[config.mk]
export PLATFORM = asap7
export DESIGN_NAME = control_unit
export DESIGN_NICKNAME = d
export VERILOG_FILES = /design/src/rtl/control_unit.sv
export SDC_FILE = /design/constraint.sdc
export NUM_CORES = 1
export LEC_CHECK = 0
export ABC_AREA = 1
export ABC_CLOCK_PERIOD_IN_PS = 320
export BUFFER_PORTS_ARGS = -buffer_cell BUFx2_ASAP7_75t_R
export CAP_MARGIN = 20
export CORE_ASPECT_RATIO = 0.5
export CORE_UTILIZATION = 52
export CORNER = BC
export CTS_BUF_LIST = BUFx16f_ASAP7_75t_R
export DETAILED_ROUTE_END_ITERATION = 10
export PLACE_DENSITY = 0.88
export RECOVER_POWER = 100
export SYNTH_ARGS = -nofsm -noshare
export SYNTH_HDL_FRONTEND = slang
export SYNTH_SLANG_ARGS = --single-unit
[constraint.sdc]
# times in ps, capacitances in fF
create_clock -name clock -period 320 [get_ports clock]
set_clock_uncertainty 5 [all_clocks]
set_input_delay 64 -clock clock [delete_from_list [all_inputs] [get_ports clock]]
set_output_delay 64 -clock clock [all_outputs]
set_load 1 [all_outputs]
[src/rtl/control_unit.sv]
// control_unit: multicycle control FSM for the MIPS-subset datapath.
// Outputs are decoded from the state register. Write-back selects use the
// IR opcode/funct, which stays stable for the whole instruction.
// Optional feature macro: CONTROL_UNIT_OVF_EXC_EN enables the arithmetic
// overflow exception for add/sub/addi.
// Mux select encodings (datapath input index):
//   ALUSrcA: 0=PC 1=A        ALUSrcB: 0=B 1=4 2=sext(imm) 3=sext(imm)<<2
//   IorD:    0=PC 1=ALUOut 2=exception vector
//   PCSource:0=ALU 1=ALUOut 2=jump concat 3=A 4=MDR byte
//   DataSrc: 0=ALUOut 1=MDR 2=HI 3=LO 4=imm<<16
//   RegDst:  0=rt 1=rd       SSControl: 0=word
//   ExcpCtrl:0=EXC_OPCODE_ADDR 1=EXC_OVF_ADDR 2=EXC_DIV0_ADDR
//   ALU_Control: 0=idle 1=add 2=sub 3=and
module control_unit #(
   parameter int unsigned EXC_OPCODE_ADDR = 253,
   parameter int unsigned EXC_OVF_ADDR    = 254,
   parameter int unsigned EXC_DIV0_ADDR   = 255
) (
   input  logic       clock,
   input  logic       reset,
   input  logic [5:0] opcode,
   input  logic [5:0] funct,
   input  logic       overflow,
   input  logic       zr,
   input  logic       div_by0,
   input  logic       done,
   output logic       PCWrite,
   output logic       MemWrite,
   output logic       IRWrite,
   output logic       RegWrite,
   output logic       ABWrite,
   output logic       ALUOutControl,
   output logic       MDRWrite,
   output logic       HIWrite,
   output logic       LOWrite,
   output logic       EPCWrite,
   output logic       HDControl,
   output logic [2:0] ALU_Control,
   output logic [1:0] ALUSrcA,
   output logic [1:0] ALUSrcB,
   output logic [1:0] SSControl,
   output logic [1:0] ExcpCtrl,
   output logic [2:0] RegDst,
   output logic [2:0] IorD,
   output logic [2:0] PCSource,
   output logic [3:0] DataSrc,
   output logic [5:0] state_dbg
);

   // The datapath holds the vectors in single memory bytes.
   if (EXC_OPCODE_ADDR > 255 || EXC_OVF_ADDR > 255 || EXC_DIV0_ADDR > 255) begin : g_bad_vec
      $error("control_unit: exception vector addresses must fit in one byte");
   end

   typedef enum logic [5:0] {
      ST_RESET      = 6'd0,
      ST_FETCH      = 6'd1,
      ST_FETCH_WAIT = 6'd2,
      ST_IR         = 6'd3,
      ST_DECODE     = 6'd4,
      ST_R_EXEC     = 6'd5,
      ST_R_WB       = 6'd6,
      ST_MD_START   = 6'd7,
      ST_MD_WAIT    = 6'd8,
      ST_MD_WB      = 6'd9,
      ST_JR         = 6'd10,
      ST_I_EXEC     = 6'd11,
      ST_I_WB       = 6'd12,
      ST_BR         = 6'd13,
      ST_ADDR       = 6'd14,
      ST_MEM_RD     = 6'd15,
      ST_MEM_WAIT   = 6'd16,
      ST_MDR        = 6'd17,
      ST_LW_WB      = 6'd18,
      ST_SW         = 6'd19,
      ST_J          = 6'd20,
      ST_EXC_OPCODE = 6'd21,
`ifdef CONTROL_UNIT_OVF_EXC_EN
      ST_EXC_OVF    = 6'd22,
`endif
      ST_EXC_DIV0   = 6'd23,
      ST_EXC_WAIT   = 6'd24,
      ST_EXC_MDR    = 6'd25,
      ST_EXC_PC     = 6'd26
   } state_t;

   localparam logic [5:0] OP_R    = 6'h00;
   localparam logic [5:0] OP_J    = 6'h02;
   localparam logic [5:0] OP_BEQ  = 6'h04;
   localparam logic [5:0] OP_BNE  = 6'h05;
   localparam logic [5:0] OP_ADDI = 6'h08;
   localparam logic [5:0] OP_LUI  = 6'h0F;
   localparam logic [5:0] OP_LW   = 6'h23;
   localparam logic [5:0] OP_SW   = 6'h2B;

   localparam logic [5:0] FN_JR   = 6'h08;
   localparam logic [5:0] FN_MFHI = 6'h10;
   localparam logic [5:0] FN_MFLO = 6'h12;
   localparam logic [5:0] FN_MULT = 6'h18;
   localparam logic [5:0] FN_DIV  = 6'h1A;
   localparam logic [5:0] FN_ADD  = 6'h20;
   localparam logic [5:0] FN_SUB  = 6'h22;
   localparam logic [5:0] FN_AND  = 6'h24;

   localparam logic [2:0] ALU_ADD = 3'd1;
   localparam logic [2:0] ALU_SUB = 3'd2;
   localparam logic [2:0] ALU_AND = 3'd3;

   state_t state_q, state_d;
   logic   hold_q, hold_d;

`ifndef CONTROL_UNIT_OVF_EXC_EN
   logic ovf_unused;
   assign ovf_unused = overflow;
`endif

   // State register; hold_q keeps ST_RESET for one cycle after release.
   always_ff @(posedge clock or posedge reset) begin
      if (reset) begin
         state_q <= ST_RESET;
         hold_q  <= 1'b1;
      end else begin
         state_q <= state_d;
         hold_q  <= hold_d;
      end
   end

   // Next-state: fetch sequence, opcode/funct dispatch, terminal returns.
   always_comb begin
      state_d = state_q;
      hold_d  = 1'b0;
      case (state_q)
         ST_RESET:      if (!hold_q) state_d = ST_FETCH;
         ST_FETCH:      state_d = ST_FETCH_WAIT;
         ST_FETCH_WAIT: state_d = ST_IR;
         ST_IR:         state_d = ST_DECODE;
         ST_DECODE: begin
            case (opcode)
               OP_R: begin
                  case (funct)
                     FN_ADD, FN_SUB, FN_AND: state_d = ST_R_EXEC;
                     FN_MULT, FN_DIV:        state_d = ST_MD_START;
                     FN_MFHI, FN_MFLO:       state_d = ST_R_WB;
                     FN_JR:                  state_d = ST_JR;
                     default:                state_d = ST_EXC_OPCODE;
                  endcase
               end
               OP_ADDI:        state_d = ST_I_EXEC;
               OP_BEQ, OP_BNE: state_d = ST_BR;
               OP_LW, OP_SW:   state_d = ST_ADDR;
               OP_LUI:         state_d = ST_I_WB;
               OP_J:           state_d = ST_J;
               default:        state_d = ST_EXC_OPCODE;
            endcase
         end
`ifdef CONTROL_UNIT_OVF_EXC_EN
         ST_R_EXEC:     state_d = (overflow && funct != FN_AND) ? ST_EXC_OVF : ST_R_WB;
         ST_I_EXEC:     state_d = overflow ? ST_EXC_OVF : ST_I_WB;
         ST_EXC_OVF:    state_d = ST_EXC_WAIT;
`else
         ST_R_EXEC:     state_d = ST_R_WB;
         ST_I_EXEC:     state_d = ST_I_WB;
`endif
         ST_MD_START:   state_d = ST_MD_WAIT;
         ST_MD_WAIT:    if (done) state_d = div_by0 ? ST_EXC_DIV0 : ST_MD_WB;
         ST_ADDR:       state_d = ST_MEM_RD;
         ST_MEM_RD:     state_d = ST_MEM_WAIT;
         ST_MEM_WAIT:   state_d = (opcode == OP_SW) ? ST_SW : ST_MDR;
         ST_MDR:        state_d = ST_LW_WB;
         ST_EXC_OPCODE,
         ST_EXC_DIV0:   state_d = ST_EXC_WAIT;
         ST_EXC_WAIT:   state_d = ST_EXC_MDR;
         ST_EXC_MDR:    state_d = ST_EXC_PC;
         ST_R_WB, ST_I_WB, ST_MD_WB, ST_JR, ST_J, ST_BR,
         ST_LW_WB, ST_SW, ST_EXC_PC:
                        state_d = ST_FETCH;
         default:       state_d = ST_RESET;
      endcase
   end

   // Output decode: everything defaults to 0 (also the reset values).
   always_comb begin
      PCWrite       = 1'b0;
      MemWrite      = 1'b0;
      IRWrite       = 1'b0;
      RegWrite      = 1'b0;
      ABWrite       = 1'b0;
      ALUOutControl = 1'b0;
      MDRWrite      = 1'b0;
      HIWrite       = 1'b0;
      LOWrite       = 1'b0;
      EPCWrite      = 1'b0;
      HDControl     = 1'b0;
      ALU_Control   = 3'd0;
      ALUSrcA       = 2'd0;
      ALUSrcB       = 2'd0;
      SSControl     = 2'd0;
      ExcpCtrl      = 2'd0;
      RegDst        = 3'd0;
      IorD          = 3'd0;
      PCSource      = 3'd0;
      DataSrc       = 4'd0;
      case (state_q)
         ST_FETCH: begin
            IorD = 3'd0; ALUSrcA = 2'd0; ALUSrcB = 2'd1; ALU_Control = ALU_ADD;
         end
         ST_IR: begin
            // PC+4 is recomputed here so it can be written without ALUOut.
            IRWrite = 1'b1; PCWrite = 1'b1; PCSource = 3'd0;
            ALUSrcA = 2'd0; ALUSrcB = 2'd1; ALU_Control = ALU_ADD;
         end
         ST_DECODE: begin
            ABWrite = 1'b1; ALUOutControl = 1'b1;
            ALUSrcA = 2'd0; ALUSrcB = 2'd3; ALU_Control = ALU_ADD;
         end
         ST_R_EXEC: begin
            ALUOutControl = 1'b1; ALUSrcA = 2'd1; ALUSrcB = 2'd0;
            case (funct)
               FN_SUB:  ALU_Control = ALU_SUB;
               FN_AND:  ALU_Control = ALU_AND;
               default: ALU_Control = ALU_ADD;
            endcase
         end
         ST_R_WB: begin
            RegWrite = 1'b1; RegDst = 3'd1;
            case (funct)
               FN_MFHI: DataSrc = 4'd2;
               FN_MFLO: DataSrc = 4'd3;
               default: DataSrc = 4'd0;
            endcase
         end
         ST_MD_START: HDControl = 1'b1;
         ST_MD_WB: begin
            HIWrite = 1'b1; LOWrite = 1'b1;
         end
         ST_JR: begin
            PCWrite = 1'b1; PCSource = 3'd3;
         end
         ST_I_EXEC, ST_ADDR: begin
            ALUOutControl = 1'b1; ALUSrcA = 2'd1; ALUSrcB = 2'd2; ALU_Control = ALU_ADD;
         end
         ST_I_WB: begin
            RegWrite = 1'b1; RegDst = 3'd0;
            DataSrc  = (opcode == OP_LUI) ? 4'd4 : 4'd0;
         end
         ST_BR: begin
            ALUSrcA = 2'd1; ALUSrcB = 2'd0; ALU_Control = ALU_SUB; PCSource = 3'd1;
            PCWrite = (opcode == OP_BEQ) ? zr : ~zr;
         end
         ST_MEM_RD:   IorD = 3'd1;
         ST_MDR:      MDRWrite = 1'b1;
         ST_LW_WB: begin
            RegWrite = 1'b1; RegDst = 3'd0; DataSrc = 4'd1;
         end
         ST_SW: begin
            MemWrite = 1'b1; IorD = 3'd1; SSControl = 2'd0;
         end
         ST_J: begin
            PCWrite = 1'b1; PCSource = 3'd2;
         end
         ST_EXC_OPCODE: begin
            EPCWrite = 1'b1; ALUSrcA = 2'd0; ALUSrcB = 2'd1; ALU_Control = ALU_SUB;
            IorD = 3'd2; ExcpCtrl = 2'd0;
         end
`ifdef CONTROL_UNIT_OVF_EXC_EN
         ST_EXC_OVF: begin
            EPCWrite = 1'b1; ALUSrcA = 2'd0; ALUSrcB = 2'd1; ALU_Control = ALU_SUB;
            IorD = 3'd2; ExcpCtrl = 2'd1;
         end
`endif
         ST_EXC_DIV0: begin
            EPCWrite = 1'b1; ALUSrcA = 2'd0; ALUSrcB = 2'd1; ALU_Control = ALU_SUB;
            IorD = 3'd2; ExcpCtrl = 2'd2;
         end
         ST_EXC_MDR:  MDRWrite = 1'b1;
         ST_EXC_PC: begin
            PCWrite = 1'b1; PCSource = 3'd4;
         end
         default: ;
      endcase
   end

   assign state_dbg = state_q;

endmodule

==> results.json <==
{
  "synth-main-ff-cell": "DFFASRHQNx1",
  "final_cells": 275,
  "status": "finished clean",
  "ir_drop_mv": 6.15,
  "area_growth_pct": 20.8,
  "synth_seq_area_share": 0.109,
  "cp.required_ps": 251,
  "async_reset_ff_frac": 1.00,
  "cts_hold_buffers": 0,
  "internal-power_w": 0.000243,
  "multi_input_area_sq_um": 15.0,
  "clkSinkCount": 6,
  "cts.clk_slew.worst_paths_ps": 5,
  "die_h_um": 6.47,
  "switching_share": 0.482,
  "fin_crit_ps": 306,
  "first_pass_iters": 2,
  "fin_crit_sh": 0.955,
  "antenna_cells": 0,
  "clockBufferDepth": 2,
  "hold_class": "primary input to async pin",
  "final_antenna_net_count": 0,
  "rsz0062_at_grt": "no",
  "overflow": 0,
  "combPwrFrac": 0.634,
  "cap_violations": 0,
  "ios": 59,
  "regArea_sq_um": 2.27,
  "cp-start-kind": "flop",
  "clockRootBuffer": "BUFx16f",
  "timing.setup.tns_ps": 0,
  "clockPowerShare": 0.219,
  "fillers": 219,
  "drcViolationCount": 0,
  "layout_commonest_cell": "BUFx2",
  "setup_violations": 0,
  "synth_cell_type_count": 38,
  "maxSlewHeadroom": 0.742,
  "finalCoreUtilization": 0.652,
  "rows": 16,
  "start_util": 0.540,
  "end_kind": "primary output",
  "path_max_fanout": 6,
  "cellPowerDensity_nw_per_um2": 18700,
  "cts_resized": 0,
  "worstSkewPairLatency_ps": 26,
  "final_nets": 263,
  "detail_route.wl_per_cell_um": 1.63,
  "hold_viol_final": 0,
  "post-cts-setup-buffer-count": 0,
  "cp.arrival_ps": 237,
  "cts_tree": "built",
  "drv_slew": 0,
  "vias_per_cell": 6.41,
  "vias": 1764,
  "drt_wl_total_um": 447,
  "seq_power_share": 0.147,
  "power_leakage_nw": 15.5,
  "drive_above_1_share": 0.325,
  "die_area_sq_um": 70.8,
  "synth_area_sq_um": 20.8,
  "coreArea_sq_um": 38.5,
  "htree_levels": 1,
  "grt_pass1_vias": 1700,
  "synth_cells": 192,
  "final_cell_mix": "BUFx2 (48), NOR2x1 (32), NAND2x1 (28)",
  "grt_pass1_wl_um": 750,
  "placed_cells": 272,
  "synth-seq-cells": 6,
  "io_buffers": 47,
  "power.net_switching_w": 0.000226,
  "die_w_um": 10.9,
  "fmax_mhz": 3270,
  "grt_usage": 0.0786,
  "gp_routability_congestion": 0.579,
  "cts_made_buffers": 3,
  "grt_max_degree": 9,
  "crit_type": "flop to primary output",
  "yosysWarningCount": 1,
  "worstMarginPinSlew_ps": 82.7,
  "dp_hpwl_um": 398,
  "drt_first_iter_violations": 4,
  "synth.avg_cell_area_sq_um": 0.108
}
## critical path, cell delays in order, from the launching register on
cell,delay [ps]
DFFASRHQNx1,73
NOR2x2,16
NAND2x1,22
INVx3,12
NAND2x1,14
OA21x2,24
NAND2x1,13
AO21x1,19
BUFx2,14
## worst paths after layout
path	start	endpoint	slack (ps)	depth (start not counted)
worst max-delay path	state_dbg[3]	ALUOutControl	14	8
worst min-delay path	reset	state_dbg[4]	40	2
worst max register to register	state_dbg[2]	state_dbg[3]	97	7
worst min register to register	hold_q	state_dbg[3]	67	3
max in group asynchronous	reset	hold_q	246	2
min in group clock	done	state_dbg[4]	58	3
## final cells by class
type	count	share of cell area
well taps	32	0.0372
repair buffers	49	0.143
flip-flops and latches	6	0.0906
clock buffers	3	0.0383
multi-input cells	139	0.599
inverters	29	0.0622
tie cells	17	0.0296
## sequential cells by signal, summed over array words and instances, names as in the netlist
name	count
hold_q	1
state_dbg	5
## cells by family after synthesis
| kind of cell | synth area share |
|---|---|
| buf+inv | 0.151 |
| compound gates | 0.192 |
| flops | 0.109 |
| other cells | 0.00421 |
| simple gates | 0.543 |
## Yosys cell counts, types with 2 or more instances
cell type,number,area [sq um]
INVx3,2,0.146
NAND2x2,3,0.437
NOR2x1,31,2.71
INVx2,2,0.117
INVx1,20,0.875
AND3x1,7,0.612
NOR2x2,6,0.875
AO21x1,8,0.700
NAND3x2,2,0.583
NAND2x1,27,2.36
AND2x2,3,0.262
AO32x1,2,0.233
AOI22x1,2,0.292
DFFASRHQNx1,6,2.27
BUFx2,12,0.875
OA21x2,4,0.408
OAI21x1,11,1.28
AOI21x1,8,0.933
NOR3x1,4,0.642
OR4x1,4,0.408
INVx4,3,0.262
NAND3x1,9,1.44
## per-layer routing
layer,vias up,wire length [um],global-route usage
M1,691,-,-
M2,898,160,0.172
M3,135,202,0.152
M4,40,58,0.0335
M5,0,26,0.0266
M6,0,0,0
M7,-,0,0
## power groups by stage
| stage | combinational, W | sequential [W] | clock, W |
|---|---|---|---|
| after floorplan | 0.000271 | 0.0000505 | 0 |
| after global placement | 0.000298 | 0.0000713 | 0 |
| after detailed placement | 0.000302 | 0.0000714 | 0 |
| after CTS | 0.000303 | 0.0000713 | 0.000103 |
| after global routing | 0.000310 | 0.0000697 | 0.000104 |
| final | 0.000297 | 0.0000688 | 0.000103 |
## through the flow
stage / cell area (sq um) / hold slack (ps) / power [W] / worst slack [ps]
5_1_grt: 25.1 / 40.3 / 0.000484 / 9.63
4_1_cts: 25.4 / 40.1 / 0.000477 / 20.6
6_report: 25.1 / 39.9 / 0.000469 / 14.3
3_5_place_dp: 24.5 / 66.1 / 0.000373 / 48.8
2_1_floorplan: 21.4 / 56.6 / 0.000322 / 83.5
3_3_place_gp: 24.5 / 63.8 / 0.000370 / 50.4
Power figures use the tool's default switching activity.
